==> src/rtl/uart_clk_pkg.sv <==
// Shared types and constants for the UART baud tick scheduler.
// The default-divisor helper keeps DEFAULT_DIV derivable from the clock frequency.
package uart_clk_pkg;

    typedef enum logic [1:0] {
        STOP = 2'd0,
        RUN  = 2'd1,
        PEND = 2'd2
    } state_e;

    localparam int MIN_DIV      = 2;
    localparam int DEFAULT_BAUD = 115200;

    // clk_in cycles per oversample tick, truncated toward zero.
    function automatic int calc_default_div(input int base_mhz, input int baud, input int oversample);
        return (base_mhz * 1000000) / (baud * oversample);
    endfunction

endpackage

==> src/rtl/uart_baud_tick_ctrl_tick_counter.sv <==
// Modulo-(last+1) counter with clear, load and a wrap pulse.
// The wrap pulse does not depend on clear, so a terminal count can be observed on the edge that clears.
module tick_counter #(
    parameter int WIDTH = 16
) (
    input  logic             clk_in,
    input  logic             rst,
    input  logic             clr,
    input  logic             ld,
    input  logic [WIDTH-1:0] ld_val,
    input  logic             en,
    input  logic [WIDTH-1:0] last,
    output logic             wrap
);

    logic [WIDTH-1:0] count_q;
    logic [WIDTH-1:0] count_d;

    assign wrap = en && (count_q == last);

    always_comb begin
        count_d = count_q;
        if (clr) begin
            count_d = '0;
        end else if (ld) begin
            count_d = ld_val;
        end else if (en) begin
            count_d = wrap ? '0 : count_q + WIDTH'(1);
        end
    end

    always_ff @(posedge clk_in) begin
        if (rst) begin
            count_q <= '0;
        end else begin
            count_q <= count_d;
        end
    end

endmodule

==> src/rtl/uart_baud_tick_ctrl.sv <==
// Runtime-programmable baud scheduler: rx_tick at the oversample rate, tx_tick every OVERSAMPLE rx_ticks.
// New divisors arrive over valid/ready and take effect only at a period boundary (or immediately when stopped).
module uart_baud_tick_ctrl
    import uart_clk_pkg::*;
#(
    parameter int DIV_WIDTH      = 16,
    parameter int OVERSAMPLE     = 16,
    parameter int BASE_FREQUENCY = 100,
    parameter int DEFAULT_DIV    = calc_default_div(BASE_FREQUENCY, DEFAULT_BAUD, OVERSAMPLE)
) (
    input  logic                 clk_in,
    input  logic                 rst,
    input  logic                 enable,
    input  logic [DIV_WIDTH-1:0] cfg_div,
    input  logic                 cfg_valid,
    output logic                 cfg_ready,
    output logic                 rx_tick,
    output logic                 tx_tick,
    output logic                 locked,
    output logic [DIV_WIDTH-1:0] active_div
);

    localparam int OS_W = $clog2(OVERSAMPLE);

    state_e               state_q, state_d;
    logic [DIV_WIDTH-1:0] div_q, div_d;
    logic [DIV_WIDTH-1:0] pend_q, pend_d;
    logic                 rx_tick_q, rx_tick_d;
    logic                 tx_tick_q, tx_tick_d;
    logic                 locked_q, locked_d;
    logic                 cfg_ready_q, cfg_ready_d;

    logic xfer;
    logic per_en, per_clr, per_wrap;
    logic os_clr, os_wrap;
    logic apply;

    function automatic logic [DIV_WIDTH-1:0] clamp_div(input logic [DIV_WIDTH-1:0] v);
        return (v < DIV_WIDTH'(MIN_DIV)) ? DIV_WIDTH'(MIN_DIV) : v;
    endfunction

    assign xfer    = cfg_valid && cfg_ready_q;
    assign per_en  = (state_q != STOP) && enable;
    assign per_clr = !per_en;
    assign apply   = (state_q == PEND) && per_wrap;
    assign os_clr  = per_clr || apply;

    tick_counter #(.WIDTH(DIV_WIDTH)) u_period_ctr (
        .clk_in (clk_in),
        .rst    (rst),
        .clr    (per_clr),
        .ld     (1'b0),
        .ld_val ('0),
        .en     (per_en),
        .last   (div_q - DIV_WIDTH'(1)),
        .wrap   (per_wrap)
    );

    // Advances once per rx period; restarts from zero whenever a new divisor is applied.
    tick_counter #(.WIDTH(OS_W)) u_os_ctr (
        .clk_in (clk_in),
        .rst    (rst),
        .clr    (os_clr),
        .ld     (1'b0),
        .ld_val ('0),
        .en     (per_wrap),
        .last   (OS_W'(OVERSAMPLE - 1)),
        .wrap   (os_wrap)
    );

    always_comb begin
        // NOTE: every _d signal gets a default up front so no branch can leave it unassigned and infer a latch.
        state_d     = state_q;
        div_d       = div_q;
        pend_d      = pend_q;
        rx_tick_d   = 1'b0;
        tx_tick_d   = 1'b0;
        locked_d    = locked_q;
        cfg_ready_d = cfg_ready_q;

        case (state_q)
            STOP: begin
                locked_d    = 1'b0;
                cfg_ready_d = 1'b1;
                if (xfer) div_d = clamp_div(cfg_div);
                if (enable) state_d = RUN;
            end
            RUN, PEND: begin
                if (!enable) begin
                    state_d     = STOP;
                    locked_d    = 1'b0;
                    cfg_ready_d = 1'b1;
                    if (state_q == PEND) div_d = pend_q;
                    else if (xfer)       div_d = clamp_div(cfg_div);
                end else begin
                    rx_tick_d = per_wrap;
                    tx_tick_d = os_wrap;
                    if (per_wrap) locked_d = 1'b1;
                    // The old period's tick still goes out; lock is re-earned at the new rate.
                    if (apply) begin
                        div_d       = pend_q;
                        locked_d    = 1'b0;
                        cfg_ready_d = 1'b1;
                        state_d     = RUN;
                    end else if ((state_q == RUN) && xfer) begin
                        pend_d      = clamp_div(cfg_div);
                        cfg_ready_d = 1'b0;
                        state_d     = PEND;
                    end
                end
            end
            default: state_d = STOP;
        endcase
    end

    always_ff @(posedge clk_in) begin
        // NOTE: state registers use non-blocking assignments so every flop samples pre-edge values.
        if (rst) begin
            state_q     <= STOP;
            div_q       <= DIV_WIDTH'(DEFAULT_DIV);
            pend_q      <= DIV_WIDTH'(DEFAULT_DIV);
            rx_tick_q   <= 1'b0;
            tx_tick_q   <= 1'b0;
            locked_q    <= 1'b0;
            cfg_ready_q <= 1'b1;
        end else begin
            state_q     <= state_d;
            div_q       <= div_d;
            pend_q      <= pend_d;
            rx_tick_q   <= rx_tick_d;
            tx_tick_q   <= tx_tick_d;
            locked_q    <= locked_d;
            cfg_ready_q <= cfg_ready_d;
        end
    end

    assign cfg_ready  = cfg_ready_q;
    assign rx_tick    = rx_tick_q;
    assign tx_tick    = tx_tick_q;
    assign locked     = locked_q;
    assign active_div = div_q;

endmodule
==> config.mk <==
export PLATFORM = asap7
export DESIGN_NAME = uart_baud_tick_ctrl
export DESIGN_NICKNAME = d
export VERILOG_FILES = /design/src/rtl/uart_clk_pkg.sv /design/src/rtl/uart_baud_tick_ctrl_tick_counter.sv /design/src/rtl/uart_baud_tick_ctrl.sv
export SDC_FILE = /design/constraint.sdc
export NUM_CORES = 1
export LEC_CHECK = 0
export BUFFER_PORTS_ARGS = -buffer_cell BUFx2_ASAP7_75t_R
export CORE_UTILIZATION = 60
export CORNER = WC
export DETAILED_ROUTE_END_ITERATION = 10
export PLACE_DENSITY = 0.87
export SLEW_MARGIN = 20
export SYNTH_ARGS = -nofsm -noshare
export SYNTH_HDL_FRONTEND = slang
export SYNTH_SLANG_ARGS = --single-unit
==> constraint.sdc <==
# times in ps, capacitances in fF
create_clock -name clk_in -period 660 [get_ports clk_in]
set_input_delay 0 -clock clk_in [delete_from_list [all_inputs] [get_ports clk_in]]
set_output_delay 0 -clock clk_in [all_outputs]
set_load 0.5 [all_outputs]
### Word level (Yosys, flattened, before mapping)

Cells that the tools add are included.

| word-level totals | value |
|---|---|
| register bits | 58 |
| input bits | 20 |
| output and inout port bits | 20 |
| logic and storage cells | 65 |

| operators by class | value |
|---|---|
| $add $sub $neg | 3 |
| magnitude comparators | 1 |
| equal/unequal tests | 8 |
| multiplexer cells | 20 |
| bitwise gates (word level) | 4 |
| reductions and logical operators | 20 |

Operator list:

| kind | count |
|---|---|
| 16-bit two-way mux | 5 |
| 16-bit case mux with 2 select lines | 1 |
| 16-bit by 1-bit adder with 16-bit output, second input constant | 1 |
| 16-bit equality test | 1 |
| 16-bit by 2-bit < comparator with 1-bit output, second input constant | 1 |
| 16-bit by 1-bit subtractor with 16-bit output, second input constant | 1 |
| 2-bit two-way mux | 4 |
| 4-bit != test, second input constant | 2 |
| 2-bit AND reduction | 4 |
| 1-bit logical AND | 6 |
| 1-bit two-way mux | 6 |
| 3-bit OR reduction | 2 |
| 4-bit by 1-bit adder with 4-bit output, second input constant | 1 |
| 4-bit equality test, second input constant | 1 |
| 4-bit two-way mux | 1 |
| 1-bit NOT | 4 |
| 1-bit case mux with 2 select lines | 2 |
| 2-bit case mux with 2 select lines | 1 |
| 4-bit AND reduction | 1 |
| 2-bit nonzero test | 2 |
| 2-bit OR reduction | 2 |
| 3-bit != test, second input constant | 1 |
| 2-bit by 1-bit equality test with 1-bit output, second input constant | 1 |
| 2-bit equality test, second input constant | 1 |
| 4 further kinds | 4 |

### Longest topological paths before layout

Gate-level depths: netlist of the first run.

| depth | value |
|---|---|
| depth after elaboration | 7 |
| gate-level depth with buffers | 11 |
| gate-level depth less buffers | 7 |

### By module

A second synthesis of the first run with hierarchy kept.

| second synthesis, totals | value |
|---|---|
| cell total of the unflattened synthesis | 453 |
| area, all modules | 56.658 um2 |

Modules (own cells, without submodules):

| module | instances | cells each | area each (um2) | seq. area each (um2) |
|---|---|---|---|---|
| uart_baud_tick_ctrl | 1 | 255 | 32.528 | 11.081 |
| tick_counter (u_period_ctr) | 1 | 161 | 19.202 | 4.666 |
| tick_counter (u_os_ctr) | 1 | 37 | 4.928 | 1.166 |

### Worst setup path before layout of the first run

OpenSTA, ideal clock, no wires.

| timing | value |
|---|---|
| kind | register to register |
| start | register u_period_ctr.count_q[1] |
| end | register u_period_ctr.count_q[15] |
| library setup time | 28.1 ps |
| arrival time | 550.6 ps |
| required time | 631.9 ps |
| slack | 81.3 ps |
| stages on the path, launching flop included | 9 |
| path buffers | 1 |
| clock period less this slack | 578.7 ps |
| cell sequence | DFFHQNx1 > BUFx3 > OR5x1 > OR5x1 > OR3x1 > OR3x1 > OR3x1 > XOR2x2 > AND2x2 |

| on the way | value |
|---|---|
| cells in the longest elaborated chain, start to end | 3 |
| elaborated cells on any way between the ends | 4 |
| those cells by class | 1 x add/sub; 1 x eq/ne; 2 x reduce/logical |

Ends and longest elaborated chain:

| element | line | text |
|---|---|---|
| start, declared | uart_baud_tick_ctrl_tick_counter.sv:16 | `logic [WIDTH-1:0] count_q;` |
| start signal, assigned | uart_baud_tick_ctrl_tick_counter.sv:36 | `count_q <= count_d;` |
| parallel branches: the longest is 3 deep, another holds 16-bit by 1-bit adder with 16-bit output | - |  |

Several ways; the timed one is not identified.
A chain may end at the register's enable or synchronous reset.

### Worst setup path after layout of the first run

| timing | value |
|---|---|
| start | register div_q[2], in the netlist active_div[2] |
| end | register u_period_ctr.count_q[7] |

| on the way | value |
|---|---|
| cells in the longest elaborated chain, start to end | 4 |

Ends and longest elaborated chain:

| element | line | text |
|---|---|---|
| start, declared | uart_baud_tick_ctrl.sv:26 | `logic [DIV_WIDTH-1:0] div_q, div_d;` |
| start signal, assigned | uart_baud_tick_ctrl.sv:120 | `div_q <= DIV_WIDTH'(DEFAULT_DIV);` |
| start signal, assigned | uart_baud_tick_ctrl.sv:128 | `div_q <= div_d;` |
| 16-bit by 1-bit subtractor with 16-bit output | uart_baud_tick_ctrl.sv:55 | `.last (div_q - DIV_WIDTH'(1)),` |
| 16-bit equality test | uart_baud_tick_ctrl_tick_counter.sv:19 | `assign wrap = en && (count_q == last);` |
| 1-bit logical AND | uart_baud_tick_ctrl_tick_counter.sv:19 |  |
| 3-bit OR reduction (no line) | - |  |

Every way passes these cells.

==> impl_results.html, run 1 <==
<table>
<tr><th>Metric</th><th>Value</th></tr>
<tr><th colspan="2">Worst setup path</th></tr>
<tr><td>Sequence of cells on the critical path</td><td>AND4x1 -&gt; AND5x1 -&gt; XNOR2x2 -&gt; AND5x1 -&gt; AND3x1 -&gt; NOR2x2 -&gt; AND2x2</td></tr>
<tr><td>Family with the most delay on the worst path</td><td>simple AND/OR/NAND/NOR gates</td></tr>
<tr><td>Type of origin of the critical path</td><td>flip-flop</td></tr>
<tr><td>Data required, critical path</td><td>747 ps</td></tr>
<tr><td>Category of the most critical setup path</td><td>flip-flop to flip-flop</td></tr>
<tr><td>Critical Path Slowest Stage Cell</td><td>AND4x1</td></tr>
<tr><td>Data arrival time of the critical path</td><td>699 ps</td></tr>
<tr><td>CP Buf/Inv Count</td><td>0</td></tr>
<tr><td>Most used cell along the critical path</td><td>AND5x1</td></tr>
<tr><td>Critical-path maximum fanout</td><td>16</td></tr>
<tr><td>Type of element capturing the critical path</td><td>flip-flop</td></tr>
<tr><td>Worst R2R Setup Slack</td><td>48 ps</td></tr>
<tr><td>Delay contributed by the slowest stage of the critical path</td><td>105 ps</td></tr>
<tr><th colspan="2">Synth</th></tr>
<tr><td>Post-synthesis xor/xnor area fraction</td><td>9.76%</td></tr>
<tr><td>Simple-gate share of the synthesized area</td><td>28.8%</td></tr>
<tr><td>Area share of the leading cell type in the synthesized netlist</td><td>32.2%</td></tr>
<tr><td>Number of warnings printed during yosys synthesis</td><td>1</td></tr>
<tr><td>Net count after synthesis</td><td>448</td></tr>
<tr><td>Fraction of the yosys area taken by sequential cells</td><td>32.2%</td></tr>
<tr><td>Main combinational cell family by area after synthesis</td><td>simple AND/OR/NAND/NOR gates</td></tr>
<tr><td>Count of cell types in the netlist</td><td>31</td></tr>
<tr><td>Post-synthesis compound-gate area fraction</td><td>19.5%</td></tr>
<tr><td>Yosys reg bits</td><td>58</td></tr>
<tr><td>Netlist area before placement</td><td>52.6 um2</td></tr>
<tr><td>Largest area contributor in the synthesized netlist</td><td>DFFHQNx1</td></tr>
<tr><td>Top flip-flop cell by instance count after synthesis</td><td>DFFHQNx1</td></tr>
<tr><td>Avg Inst Size Synth</td><td>0.123 um2</td></tr>
<tr><td>Share of flip-flops with an asynchronous set or reset after synthesis</td><td>0%</td></tr>
<tr><td>Gate Count Post-Synth</td><td>428</td></tr>
<tr><td>Cell types with the largest area share after synthesis</td><td>DFFHQNx1 (32%), AND3x1 (6.5%), NAND2x1 (6.5%), XNOR2x2 (6.1%), AOI211x1 (4.7%)</td></tr>
<tr><td>Synthesized-area fraction occupied by adder cells</td><td>0%</td></tr>
<tr><th colspan="2">Route</th></tr>
<tr><td>Wire length per cell</td><td>1.80 um</td></tr>
<tr><td>Drt via density</td><td>6.92</td></tr>
<tr><td>Number of design rule violations left after detail routing</td><td>0</td></tr>
<tr><td>Antenna Violating Nets Remaining</td><td>0</td></tr>
<tr><td>1st-pass router iterations</td><td>6</td></tr>
<tr><td>Number of vias in the routed layout</td><td>3868</td></tr>
<tr><td>Total Wirelength</td><td>1.01 mm</td></tr>
<tr><td>Violation count after the first detailed-routing iteration</td><td>96</td></tr>
<tr><th colspan="2">Global route</th></tr>
<tr><td>Total congestion overflow</td><td>0</td></tr>
<tr><td>Total global-route track usage</td><td>10.0%</td></tr>
<tr><td>Largest net degree at the start of global routing</td><td>33</td></tr>
<tr><td>Via count of the first global-routing pass</td><td>3704</td></tr>
<tr><td>Wire length of the first global-routing pass</td><td>1.66 mm</td></tr>
<tr><th colspan="2">STA</th></tr>
<tr><td>Max Transition Viols Final</td><td>0</td></tr>
<tr><td>Number of endpoints failing setup at the final stage</td><td>0</td></tr>
<tr><td>Final setup skew</td><td>9.02 ps</td></tr>
<tr><td>Max-slew headroom</td><td>45.6%</td></tr>
<tr><td>Minimum setup slack in the final design</td><td>47.8 ps</td></tr>
<tr><td>Tightest Pin Transition</td><td>174 ps</td></tr>
<tr><td>Sum of negative setup slack</td><td>0 ps</td></tr>
<tr><td>WHS</td><td>7.30 ps</td></tr>
<tr><td>Number of endpoints with negative hold slack in the final report</td><td>0</td></tr>
<tr><td>Min Clock Period, post-route</td><td>612 ps</td></tr>
<tr><td>Final cycle utilization of the critical path</td><td>92.8%</td></tr>
<tr><td>Highest clock rate</td><td>1630 MHz</td></tr>
<tr><td>RSZ-0062 raised after global routing</td><td>false</td></tr>
<tr><th colspan="2">Cells and area</th></tr>
<tr><td>Area overhead of the layout relative to synthesis</td><td>13.1%</td></tr>
<tr><td>Share of final-layout standard cells stronger than drive strength 1</td><td>39.9%</td></tr>
<tr><td>Number of nets in the final layout</td><td>507</td></tr>
<tr><td>Diode insertion count for antenna repair</td><td>0</td></tr>
<tr><td>Design Area, Final</td><td>59.5 um2</td></tr>
<tr><th colspan="2">Run status</th></tr>
<tr><td>Status</td><td>completed</td></tr>
<tr><th colspan="2">Placement</th></tr>
<tr><td>Dpl cell area</td><td>55.2 um2</td></tr>
<tr><td>Placement Setup Slack</td><td>62.6 ps</td></tr>
<tr><td>Global placement routability congestion</td><td>0.555</td></tr>
<tr><td>Input/output buffers</td><td>39</td></tr>
<tr><td>HPWL after detailed placement</td><td>719 um</td></tr>
<tr><th colspan="2">Floorplanning</th></tr>
<tr><td>Rows</td><td>34</td></tr>
<tr><td>CORE AREA</td><td>85.3 um2</td></tr>
<tr><td>Effective utilization at floorplan</td><td>61.7%</td></tr>
<tr><td>Die Footprint</td><td>129 um2</td></tr>
<tr><td>Die boundary height</td><td>11.4 um</td></tr>
<tr><td>Die Wd</td><td>11.4 um</td></tr>
<tr><td>Number of I/O pins</td><td>40</td></tr>
<tr><th colspan="2">Clocking</th></tr>
<tr><td>TritonCTS clock tree</td><td>done</td></tr>
<tr><td>Cts hold-fix bufs</td><td>36</td></tr>
<tr><td>Buffer depth of the longest clock path</td><td>2</td></tr>
<tr><td>Setup Fix Bufs, Post-CTS</td><td>0</td></tr>
<tr><td>Root buffer selected by CTS</td><td>BUFx2</td></tr>
<tr><td>Sink count of the clock tree</td><td>58</td></tr>
<tr><td>Post-cts resize count</td><td>0</td></tr>
<tr><td>Num CTS Buffers</td><td>9</td></tr>
<tr><td>Clock latency on the worst-skew pair</td><td>93 ps</td></tr>
<tr><td>Clk slew on worst S/H paths</td><td>47 ps</td></tr>
<tr><td>H-tree depth reported by CTS</td><td>3</td></tr>
<tr><th colspan="2">Power</th></tr>
<tr><td>Portion of total power attributed to the clock network</td><td>31.0%</td></tr>
<tr><td>Cell-internal power</td><td>0.000139 W</td></tr>
<tr><td>Net Sw Power</td><td>0.0000523 W</td></tr>
<tr><td>Proportion of power drawn by combinational gates</td><td>21.8%</td></tr>
<tr><td>Sequential share of power</td><td>47.2%</td></tr>
<tr><td>Leakage</td><td>715 nW</td></tr>
<tr><td>Share of total power consumed by net switching</td><td>27.2%</td></tr>
<tr><td>Worst IR Drop VDD</td><td>0.00121 V</td></tr>
<tr><td>Power per cell area</td><td>3230 nW/um2</td></tr>
<tr><td>Overall power</td><td>0.000192 W</td></tr>
<tr><th colspan="2">Worst hold path</th></tr>
<tr><td>Class of the tightest hold or removal check</td><td>primary input to flip-flop</td></tr>
<tr><th colspan="2">Job</th></tr>
<tr><td>MaxCap Viol Count</td><td>0</td></tr>
</table>
## per-stage QoR
step | std cells | utilization [%]
floorplan | 428 | -
detailed placement | 507 | 64.7
finish | 559 | 69.8
CTS | 558 | 69.6
global route | 559 | 69.8
global placement | 507 | 64.7
## cell families (layout without fill, tap and decap cells)
family / Yosys count / count (layout)
flip-flops: 58 / 58
buffers and inverters: 88 / 151
AO/OA/AOI/OAI: 86 / 86
XOR/XNOR: 32 / 32
AND/OR/NAND/NOR: 164 / 164
## worst register-to-register path: stages, from the launching register on
cell      delay, ps
DFFHQNx1         88
AND4x1          105
AND5x1           85
XNOR2x2          36
AND5x1           70
AND3x1           92
NOR2x2           74
AND2x2           57
## power by group through the flow
stage          Sequential, W  Combinational (W)  Clock [W]
6_report           0.0000907          0.0000419  0.0000595
5_1_grt            0.0000909          0.0000439  0.0000624
4_1_cts            0.0000906          0.0000416  0.0000594
3_5_place_dp       0.0000940          0.0000387          0
3_3_place_gp       0.0000940          0.0000383          0
2_1_floorplan      0.0000926          0.0000339          0
## worst paths after layout
path | from | end | cells past startpoint
hold / removal | enable | state_q[0] | 4
setup / recovery | active_div[2] | u_period_ctr.count_q[7] | 7
hold reg to reg | u_os_ctr.count_q[2] | u_os_ctr.count_q[2] | 1
setup reg to reg | active_div[2] | u_period_ctr.count_q[7] | 7
## cell usage after synthesis, types with 7 or more instances
cell type,count
AND2x2,18
AND3x1,39
AND4x1,13
AND5x1,9
AO21x1,20
AOI211x1,14
AOI21x1,7
BUFx2,29
DFFHQNx1,58
INVx1,51
NAND2x1,39
OA211x2,16
OA21x2,17
OR2x2,9
OR3x1,22
XNOR2x2,20
XOR2x2,12
## placed cells by master (no fill, tap or decap), types with 2 or more instances in the layout
| cell | count |
|---|---|
| AO21x1 | 20 |
| OR4x1 | 2 |
| AO32x1 | 2 |
| XNOR2x2 | 20 |
| AND2x2 | 18 |
| OA211x2 | 16 |
| XOR2x2 | 12 |
| AND4x1 | 13 |
| BUFx4f | 2 |
| AOI21x1 | 7 |
| BUFx10 | 3 |
| AO221x1 | 2 |
| OR2x2 | 9 |
| DFFHQNx1 | 58 |
| OAI21x1 | 6 |
| AOI211x1 | 14 |
| OA21x2 | 17 |
| AND3x1 | 39 |
| NOR2x1 | 6 |
| AND5x1 | 9 |
| INVx1 | 50 |
| OR5x1 | 4 |
| OR3x1 | 22 |
| NAND2x1 | 39 |
| BUFx2 | 94 |
## sequential cells by signal (all words and copies together) (netlist names)
register,cells
active_div,16
cfg_ready,1
locked,1
pend_q,16
rx_tick,1
state_q,2
tx_tick,1
u_os_ctr.count_q,4
u_period_ctr.count_q,16
## routing by layer
layer / vias up / track usage [%] / wire length, um
M1: 1574 / - / -
M2: 2024 / 22.0 / 370
M3: 239 / 20.6 / 509
M4: 31 / 2.84 / 100
M5: 0 / 3.08 / 26
M6: 0 / 0 / 0
M7: - / 0 / 0
## layout make-up
type	count	area, um2
fill	427	25.8
timing repair buffer	85	6.21
inverter	51	2.25
sequential	58	16.9
multi-input combinational	282	30.5
clock buffer	15	1.57
tap	68	1.98
Note: power is estimated with default switching activity, not from simulation.
==> inputs of run 2 (changes only) <==
- CORE_MARGIN: default -> 1
- CORE_UTILIZATION: 60 -> 64
- PLACE_DENSITY: 0.87 -> 0.92
- clock period: 660 -> 800 ps (I/O delays scaled with it)
==> impl_results.html, run 2 (synthesized netlist as in run 1, its figures left out) <==
<table>
<tr><th>Metric</th><th>Value</th></tr>
<tr><th colspan="2">Cells and area</th></tr>
<tr><td>Diode insertion count for antenna repair</td><td>0 (unchanged)</td></tr>
<tr><td>Final Instance Count excl. Fillers</td><td>563 (was 559)</td></tr>
<tr><td>Util after Layout</td><td>74.9% (was 69.8%)</td></tr>
<tr><td>Area overhead of the layout relative to synthesis</td><td>14.4% (was 13.1%)</td></tr>
<tr><td>Most common cell after layout, fill and taps aside</td><td>BUFx2 (unchanged)</td></tr>
<tr><td>Share of final-layout standard cells stronger than drive strength 1</td><td>40.4% (was 39.9%)</td></tr>
<tr><td>Design Area, Final</td><td>60.2 um2 (was 59.5 um2)</td></tr>
<tr><td>Fill cell count</td><td>355 (was 427)</td></tr>
<tr><td>Most frequent cells in the layout</td><td>BUFx2 (99), DFFHQNx1 (58), INVx1 (51), NAND2x1 (39), AND3x1 (39) (was BUFx2 (94), DFFHQNx1 (58), INVx1 (50), NAND2x1 (39), AND3x1 (39))</td></tr>
<tr><td>Number of nets in the final layout</td><td>512 (was 507)</td></tr>
<tr><th colspan="2">Worst setup path</th></tr>
<tr><td>Type of element capturing the critical path</td><td>flip-flop (unchanged)</td></tr>
<tr><td>Type of origin of the critical path</td><td>flip-flop (unchanged)</td></tr>
<tr><td>Data arrival time of the critical path</td><td>746 ps (was 699 ps)</td></tr>
<tr><td>Worst R2R Setup Slack</td><td>127 ps (was 48 ps)</td></tr>
<tr><td>Sequence of cells on the critical path</td><td>AND4x1 -&gt; AND5x1 -&gt; XNOR2x2 -&gt; AND5x1 -&gt; AO31x2 -&gt; NAND2x2 -&gt; OA211x2 (was AND4x1 -&gt; AND5x1 -&gt; XNOR2x2 -&gt; AND5x1 -&gt; AND3x1 -&gt; NOR2x2 -&gt; AND2x2)</td></tr>
<tr><td>Endpoint of the most critical register-to-register path</td><td>active_div[0] (was u_period_ctr.count_q[7])</td></tr>
<tr><td>R2R depth</td><td>7 (unchanged)</td></tr>
<tr><td>Most used cell along the critical path</td><td>AND5x1 (unchanged)</td></tr>
<tr><td>Delay contributed by the slowest stage of the critical path</td><td>122 ps (was 105 ps)</td></tr>
<tr><td>Worst R2R Start</td><td>active_div[1] (was active_div[2])</td></tr>
<tr><td>Critical-path maximum fanout</td><td>19 (was 16)</td></tr>
<tr><td>Critical Path Slowest Stage Cell</td><td>DFFHQNx1 (was AND4x1)</td></tr>
<tr><td>Data required, critical path</td><td>873 ps (was 747 ps)</td></tr>
<tr><td>Category of the most critical setup path</td><td>flip-flop to flip-flop (unchanged)</td></tr>
<tr><th colspan="2">Clocking</th></tr>
<tr><td>Num CTS Buffers</td><td>9 (unchanged)</td></tr>
<tr><td>Clock latency on the worst-skew pair</td><td>98 ps (was 93 ps)</td></tr>
<tr><td>Buffer depth of the longest clock path</td><td>2 (unchanged)</td></tr>
<tr><td>Post-cts resize count</td><td>0 (unchanged)</td></tr>
<tr><td>Clk slew on worst S/H paths</td><td>49 ps (was 47 ps)</td></tr>
<tr><td>Root buffer selected by CTS</td><td>BUFx2 (unchanged)</td></tr>
<tr><td>Sink count of the clock tree</td><td>58 (unchanged)</td></tr>
<tr><td>TritonCTS clock tree</td><td>done (unchanged)</td></tr>
<tr><td>H-tree depth reported by CTS</td><td>3 (unchanged)</td></tr>
<tr><th colspan="2">Route</th></tr>
<tr><td>Drt via density</td><td>6.90 (was 6.92)</td></tr>
<tr><td>Number of design rule violations left after detail routing</td><td>0 (unchanged)</td></tr>
<tr><td>Antenna Violating Nets Remaining</td><td>0 (unchanged)</td></tr>
<tr><td>Wire length per cell</td><td>1.78 um (was 1.80 um)</td></tr>
<tr><td>Total Wirelength</td><td>1.00 mm (was 1.01 mm)</td></tr>
<tr><td>Number of vias in the routed layout</td><td>3883 (was 3868)</td></tr>
<tr><td>1st-pass router iterations</td><td>4 (was 6)</td></tr>
<tr><td>Violation count after the first detailed-routing iteration</td><td>106 (was 96)</td></tr>
<tr><th colspan="2">Global route</th></tr>
<tr><td>Total global-route track usage</td><td>10.2% (was 10.0%)</td></tr>
<tr><td>Via count of the first global-routing pass</td><td>3625 (was 3704)</td></tr>
<tr><td>Total congestion overflow</td><td>0 (unchanged)</td></tr>
<tr><td>Wire length of the first global-routing pass</td><td>1.63 mm (was 1.66 mm)</td></tr>
<tr><td>Largest net degree at the start of global routing</td><td>33 (unchanged)</td></tr>
<tr><th colspan="2">Power</th></tr>
<tr><td>Portion of total power attributed to the clock network</td><td>35.1% (was 31.0%)</td></tr>
<tr><td>Sequential share of power</td><td>44.7% (was 47.2%)</td></tr>
<tr><td>Cell-internal power</td><td>0.000122 W (was 0.000139 W)</td></tr>
<tr><td>Power per cell area</td><td>2810 nW/um2 (was 3230 nW/um2)</td></tr>
<tr><td>Share of total power consumed by net switching</td><td>27.5% (was 27.2%)</td></tr>
<tr><td>Leakage</td><td>733 nW (was 715 nW)</td></tr>
<tr><td>Proportion of power drawn by combinational gates</td><td>20.2% (was 21.8%)</td></tr>
<tr><td>Net Sw Power</td><td>0.0000465 W (was 0.0000523 W)</td></tr>
<tr><td>Worst IR Drop VDD</td><td>0.000952 V (was 0.00121 V)</td></tr>
<tr><th colspan="2">STA</th></tr>
<tr><td>Sum of negative setup slack</td><td>0 ps (unchanged)</td></tr>
<tr><td>Max Transition Viols Final</td><td>0 (unchanged)</td></tr>
<tr><td>Min Clock Period, post-route</td><td>673 ps (was 612 ps)</td></tr>
<tr><td>RSZ-0062 raised after global routing</td><td>false (unchanged)</td></tr>
<tr><td>Tightest Pin Transition</td><td>211 ps (was 174 ps)</td></tr>
<tr><td>Final setup skew</td><td>11.8 ps (was 9.02 ps)</td></tr>
<tr><td>Max-slew headroom</td><td>34.2% (was 45.6%)</td></tr>
<tr><td>Number of endpoints with negative hold slack in the final report</td><td>0 (unchanged)</td></tr>
<tr><td>Number of endpoints failing setup at the final stage</td><td>0 (unchanged)</td></tr>
<tr><td>Final cycle utilization of the critical path</td><td>84.1% (was 92.8%)</td></tr>
<tr><td>Highest clock rate</td><td>1490 MHz (was 1630 MHz)</td></tr>
<tr><th colspan="2">Placement</th></tr>
<tr><td>Global placement routability congestion</td><td>0.579 (was 0.555)</td></tr>
<tr><td>Dpl cell area</td><td>54.6 um2 (was 55.2 um2)</td></tr>
<tr><td>Placed insts</td><td>498 (was 507)</td></tr>
<tr><td>Input/output buffers</td><td>39 (unchanged)</td></tr>
<tr><td>HPWL after detailed placement</td><td>667 um (was 719 um)</td></tr>
<tr><th colspan="2">Worst hold path</th></tr>
<tr><td>Critical hold path startpoint</td><td>cfg_div[0] (was enable)</td></tr>
<tr><td>Class of the tightest hold or removal check</td><td>primary input to flip-flop (unchanged)</td></tr>
<tr><td>End point of the worst hold path</td><td>pend_q[0] (was state_q[0])</td></tr>
<tr><td>Worst Hold Depth</td><td>5 (was 4)</td></tr>
<tr><th colspan="2">Floorplanning</th></tr>
<tr><td>CORE AREA</td><td>80.4 um2 (was 85.3 um2)</td></tr>
<tr><td>Number of I/O pins</td><td>40 (unchanged)</td></tr>
<tr><td>Effective utilization at floorplan</td><td>65.5% (was 61.7%)</td></tr>
<tr><td>Die Footprint</td><td>122 um2 (was 129 um2)</td></tr>
<tr><td>Die Wd</td><td>11.1 um (was 11.4 um)</td></tr>
<tr><td>Rows</td><td>33 (was 34)</td></tr>
<tr><td>Die boundary height</td><td>11.1 um (was 11.4 um)</td></tr>
<tr><th colspan="2">Job</th></tr>
<tr><td>MaxCap Viol Count</td><td>0 (unchanged)</td></tr>
<tr><th colspan="2">Run status</th></tr>
<tr><td>Status</td><td>completed (unchanged)</td></tr>
</table>
==> run 2: timing repair <==
action,in CTS,in global routing
endpoints found under the hold margin,34,3
hold buffers,46,3
setup buffers,0,0
==> run 2: final cells by class <==
type                    count  area, um2  area share [%]
clock buffers              13       1.71            2.84
flip-flops and latches     58       16.9            28.1
well taps                  66       1.92            3.20
multi-input cells         282       30.5            50.8
inverters                  51       2.23            3.71
clock inverters             3      0.277           0.460
repair buffers             90       6.56            10.9
==> run 2: how the worst max path moves through the flow <==
stage | from | end | slack, ps | cells after the start
global route | active_div[1] | active_div[0] | 108 | 7
CTS | active_div[1] | active_div[0] | 136 | 7
floorplan | u_period_ctr.count_q[1] | u_period_ctr.count_q[15] | 221 | 8
detailed placement | active_div[0] | active_div[0] | 145 | 7
global placement | active_div[0] | active_div[0] | 154 | 7
finish | active_div[1] | active_div[0] | 127 | 7
==> run 2: power groups by stage <==
| stage | sequential (W) | clock, W | combinational (W) |
|---|---|---|---|
| 6_report | 0.0000756 | 0.0000594 | 0.0000342 |
| 5_1_grt | 0.0000759 | 0.0000616 | 0.0000357 |
| 4_1_cts | 0.0000755 | 0.0000595 | 0.0000336 |
| 3_5_place_dp | 0.0000784 | 0 | 0.0000305 |
| 3_3_place_gp | 0.0000783 | 0 | 0.0000302 |
| 2_1_floorplan | 0.0000765 | 0 | 0.0000280 |
==> run 2: metal layers <==
layer	routed length (um)	share of wire [%]	GRT usage, %
M7	0	0	0
M6	0	0	0
M5	21	2.1	2.87
M4	95	9.5	3.15
M3	505	51	20.7
M2	378	38	22.7
==> run 2: metrics by stage <==
stage	hold WS, ps	total power (W)	worst slack, ps
4_1_cts	1.58	0.000169	136
5_1_grt	1.13	0.000173	108
3_5_place_dp	60.1	0.000109	145
6_report	9.40	0.000169	127
3_3_place_gp	59.3	0.000109	154
2_1_floorplan	18.1	0.000105	221
==> run 2: worst max-delay path: cells and delay by family, from the launching register on <==
kind	cells	cell delay [ps]
AO/OA/AOI/OAI	2	133
XOR/XNOR	1	57
flip-flops	1	122
AND/OR/NAND/NOR	4	331
==> inputs of run 3 (changes only) <==
- CORE_UTILIZATION: 64 -> 60
- PLACE_DENSITY: 0.92 -> 0.87
- clock period: 800 -> 640 ps (I/O delays scaled with it)
==> impl_results.html, run 3 (synthesized netlist as in run 1, its figures left out) <==
<table>
<tr><th>Metric</th><th>Value</th></tr>
<tr><th colspan="2">Worst setup path</th></tr>
<tr><td>Critical-path maximum fanout</td><td>16 (was 19)</td></tr>
<tr><td>Type of origin of the critical path</td><td>flip-flop (unchanged)</td></tr>
<tr><td>Delay contributed by the slowest stage of the critical path</td><td>94 ps (was 122 ps)</td></tr>
<tr><td>Critical Path Slowest Stage Cell</td><td>AND3x1 (was DFFHQNx1)</td></tr>
<tr><td>Type of element capturing the critical path</td><td>flip-flop (unchanged)</td></tr>
<tr><td>Data required, critical path</td><td>732 ps (was 873 ps)</td></tr>
<tr><td>CP Buf/Inv Count</td><td>1 (was 0)</td></tr>
<tr><td>Family with the most delay on the worst path</td><td>simple AND/OR/NAND/NOR gates (unchanged)</td></tr>
<tr><td>Sequence of cells on the critical path</td><td>AND4x1 -&gt; BUFx2 -&gt; OA211x2 -&gt; AO21x1 -&gt; AND5x1 -&gt; AND3x1 -&gt; NOR2x2 -&gt; AND2x2 (was AND4x1 -&gt; AND5x1 -&gt; XNOR2x2 -&gt; AND5x1 -&gt; AO31x2 -&gt; NAND2x2 -&gt; OA211x2)</td></tr>
<tr><td>Data arrival time of the critical path</td><td>692 ps (was 746 ps)</td></tr>
<tr><td>Category of the most critical setup path</td><td>flip-flop to flip-flop (unchanged)</td></tr>
<tr><th colspan="2">STA</th></tr>
<tr><td>Number of endpoints failing setup at the final stage</td><td>0 (unchanged)</td></tr>
<tr><td>Sum of negative setup slack</td><td>0 ps (unchanged)</td></tr>
<tr><td>Final setup skew</td><td>10.0 ps (was 11.8 ps)</td></tr>
<tr><td>Highest clock rate</td><td>1670 MHz (was 1490 MHz)</td></tr>
<tr><td>Tightest Pin Transition</td><td>177 ps (was 211 ps)</td></tr>
<tr><td>Min Clock Period, post-route</td><td>600 ps (was 673 ps)</td></tr>
<tr><td>Number of endpoints with negative hold slack in the final report</td><td>0 (unchanged)</td></tr>
<tr><td>RSZ-0062 raised after global routing</td><td>false (unchanged)</td></tr>
<tr><td>Max-slew headroom</td><td>44.8% (was 34.2%)</td></tr>
<tr><td>Minimum setup slack in the final design</td><td>39.8 ps (was 127 ps)</td></tr>
<tr><td>Final cycle utilization of the critical path</td><td>93.8% (was 84.1%)</td></tr>
<tr><td>Max Transition Viols Final</td><td>0 (unchanged)</td></tr>
<tr><th colspan="2">Power</th></tr>
<tr><td>Cell-internal power</td><td>0.000142 W (was 0.000122 W)</td></tr>
<tr><td>Worst IR Drop VDD</td><td>0.00110 V (was 0.000952 V)</td></tr>
<tr><td>Portion of total power attributed to the clock network</td><td>30.6% (was 35.1%)</td></tr>
<tr><td>Leakage</td><td>731 nW (was 733 nW)</td></tr>
<tr><td>Share of total power consumed by net switching</td><td>28.4% (was 27.5%)</td></tr>
<tr><td>Net Sw Power</td><td>0.0000565 W (was 0.0000465 W)</td></tr>
<tr><td>Power per cell area</td><td>3290 nW/um2 (was 2810 nW/um2)</td></tr>
<tr><td>Sequential share of power</td><td>46.9% (was 44.7%)</td></tr>
<tr><td>Proportion of power drawn by combinational gates</td><td>22.5% (was 20.2%)</td></tr>
<tr><th colspan="2">Clocking</th></tr>
<tr><td>H-tree depth reported by CTS</td><td>3 (unchanged)</td></tr>
<tr><td>Buffer depth of the longest clock path</td><td>2 (unchanged)</td></tr>
<tr><td>Sink count of the clock tree</td><td>58 (unchanged)</td></tr>
<tr><td>Clock latency on the worst-skew pair</td><td>95 ps (was 98 ps)</td></tr>
<tr><td>Clk slew on worst S/H paths</td><td>46 ps (was 49 ps)</td></tr>
<tr><td>Root buffer selected by CTS</td><td>BUFx2 (unchanged)</td></tr>
<tr><td>TritonCTS clock tree</td><td>done (unchanged)</td></tr>
<tr><td>Post-cts resize count</td><td>0 (unchanged)</td></tr>
<tr><td>Num CTS Buffers</td><td>9 (unchanged)</td></tr>
<tr><th colspan="2">Route</th></tr>
<tr><td>Wire length per cell</td><td>1.80 um (was 1.78 um)</td></tr>
<tr><td>1st-pass router iterations</td><td>4 (unchanged)</td></tr>
<tr><td>Drt via density</td><td>6.96 (was 6.90)</td></tr>
<tr><td>Antenna Violating Nets Remaining</td><td>0 (unchanged)</td></tr>
<tr><td>Number of design rule violations left after detail routing</td><td>0 (unchanged)</td></tr>
<tr><td>Number of vias in the routed layout</td><td>3996 (was 3883)</td></tr>
<tr><td>Violation count after the first detailed-routing iteration</td><td>112 (was 106)</td></tr>
<tr><td>Total Wirelength</td><td>1.04 mm (was 1.00 mm)</td></tr>
<tr><th colspan="2">Cells and area</th></tr>
<tr><td>Fill cell count</td><td>393 (was 355)</td></tr>
<tr><td>Number of nets in the final layout</td><td>521 (was 512)</td></tr>
<tr><td>Most frequent cells in the layout</td><td>BUFx2 (106), DFFHQNx1 (58), INVx1 (51), NAND2x1 (39), AND3x1 (39) (was BUFx2 (99), DFFHQNx1 (58), INVx1 (51), NAND2x1 (39), AND3x1 (39))</td></tr>
<tr><td>Share of final-layout standard cells stronger than drive strength 1</td><td>41.5% (was 40.4%)</td></tr>
<tr><td>Diode insertion count for antenna repair</td><td>0 (unchanged)</td></tr>
<tr><td>Area overhead of the layout relative to synthesis</td><td>15.1% (was 14.4%)</td></tr>
<tr><td>Most common cell after layout, fill and taps aside</td><td>BUFx2 (unchanged)</td></tr>
<tr><th colspan="2">Floorplanning</th></tr>
<tr><td>Rows</td><td>34 (was 33)</td></tr>
<tr><td>Die Footprint</td><td>129 um2 (was 122 um2)</td></tr>
<tr><td>CORE AREA</td><td>85.3 um2 (was 80.4 um2)</td></tr>
<tr><td>Effective utilization at floorplan</td><td>61.7% (was 65.5%)</td></tr>
<tr><td>Number of I/O pins</td><td>40 (unchanged)</td></tr>
<tr><td>Die boundary height</td><td>11.4 um (was 11.1 um)</td></tr>
<tr><td>Die Wd</td><td>11.4 um (was 11.1 um)</td></tr>
<tr><th colspan="2">Global route</th></tr>
<tr><td>Total congestion overflow</td><td>0 (unchanged)</td></tr>
<tr><td>Wire length of the first global-routing pass</td><td>1.68 mm (was 1.63 mm)</td></tr>
<tr><td>Total global-route track usage</td><td>10.3% (was 10.2%)</td></tr>
<tr><td>Largest net degree at the start of global routing</td><td>33 (unchanged)</td></tr>
<tr><td>Via count of the first global-routing pass</td><td>3619 (was 3625)</td></tr>
<tr><th colspan="2">Job</th></tr>
<tr><td>MaxCap Viol Count</td><td>0 (unchanged)</td></tr>
<tr><th colspan="2">Placement</th></tr>
<tr><td>HPWL after detailed placement</td><td>721 um (was 667 um)</td></tr>
<tr><td>Input/output buffers</td><td>39 (unchanged)</td></tr>
<tr><td>Global placement routability congestion</td><td>0.592 (was 0.579)</td></tr>
<tr><td>Placement Setup Slack</td><td>52.6 ps (was 145 ps)</td></tr>
<tr><th colspan="2">Run status</th></tr>
<tr><td>Status</td><td>completed (unchanged)</td></tr>
<tr><th colspan="2">Worst hold path</th></tr>
<tr><td>Class of the tightest hold or removal check</td><td>primary input to flip-flop (unchanged)</td></tr>
</table>
==> run 3: power groups by stage <==
stage	Combinational, W	Sequential [W]	Clock [W]
floorplan	0.0000349	0.0000955	0
global placement	0.0000401	0.0000966	0
detailed placement	0.0000404	0.0000967	0
CTS	0.0000437	0.0000932	0.0000608
global route	0.0000469	0.0000935	0.0000641
finish	0.0000448	0.0000933	0.0000608
==> run 3: worst register-to-register path: cells and delay by family, from the launching register on <==
family          cells  stage delay (ps)
compound gates      2               76
buf+inv             1               59
flops               1               89
simple gates        5              377
==> run 3: worst paths after layout <==
kind,from,to,slack [ps],cells past startpoint
setup / recovery,active_div[3],u_period_ctr.count_q[1],40,8
hold / removal,enable,state_q[0],9,4
setup reg to reg,active_div[3],u_period_ctr.count_q[1],40,8
hold reg to reg,u_os_ctr.count_q[2],u_os_ctr.count_q[2],86,1
==> run 3: area by class of cell <==
cell class	instances	area (um2)	share of cell area (%)
clock inverters	2	0.175	0.289
flip-flops and latches	58	16.9	28.0
clock buffers	14	1.41	2.34
multi-input cells	282	30.5	50.5
well taps	68	1.98	3.28
inverters	51	2.23	3.69
repair buffers	99	7.25	12.0
==> run 3: through the flow <==
step	instances	cell area, um2	util (%)	total power, W	hold WS (ps)
3_5_place_dp	511	55.5	65.1	0.000137	59.7
2_1_floorplan	428	52.6	-	0.000130	18.1
6_report	574	60.5	71.0	0.000199	8.68
3_3_place_gp	511	55.5	65.1	0.000137	59.5
4_1_cts	565	59.9	70.2	0.000198	0.358
5_1_grt	574	60.5	71.0	0.000205	0.848
==> run 3: timing repair <==
item,CTS,global route
hold buffers,38,9
setup buffers,0,0
hold endpoints to repair,34,9
==> run 3: metal layers <==
| metal | part of all wire [%] | vias to the layer above | wire length [um] | global-route usage [%] |
|---|---|---|---|---|
| M4 | 9.5 | 32 | 98 | 3.74 |
| M5 | 2.6 | 0 | 27 | 2.88 |
| M2 | 37 | 2110 | 383 | 22.5 |
| M3 | 51 | 251 | 525 | 20.8 |
| M1 | - | 1603 | - | - |
| M7 | 0 | - | 0 | 0 |
| M6 | 0 | 0 | 0 | 0 |
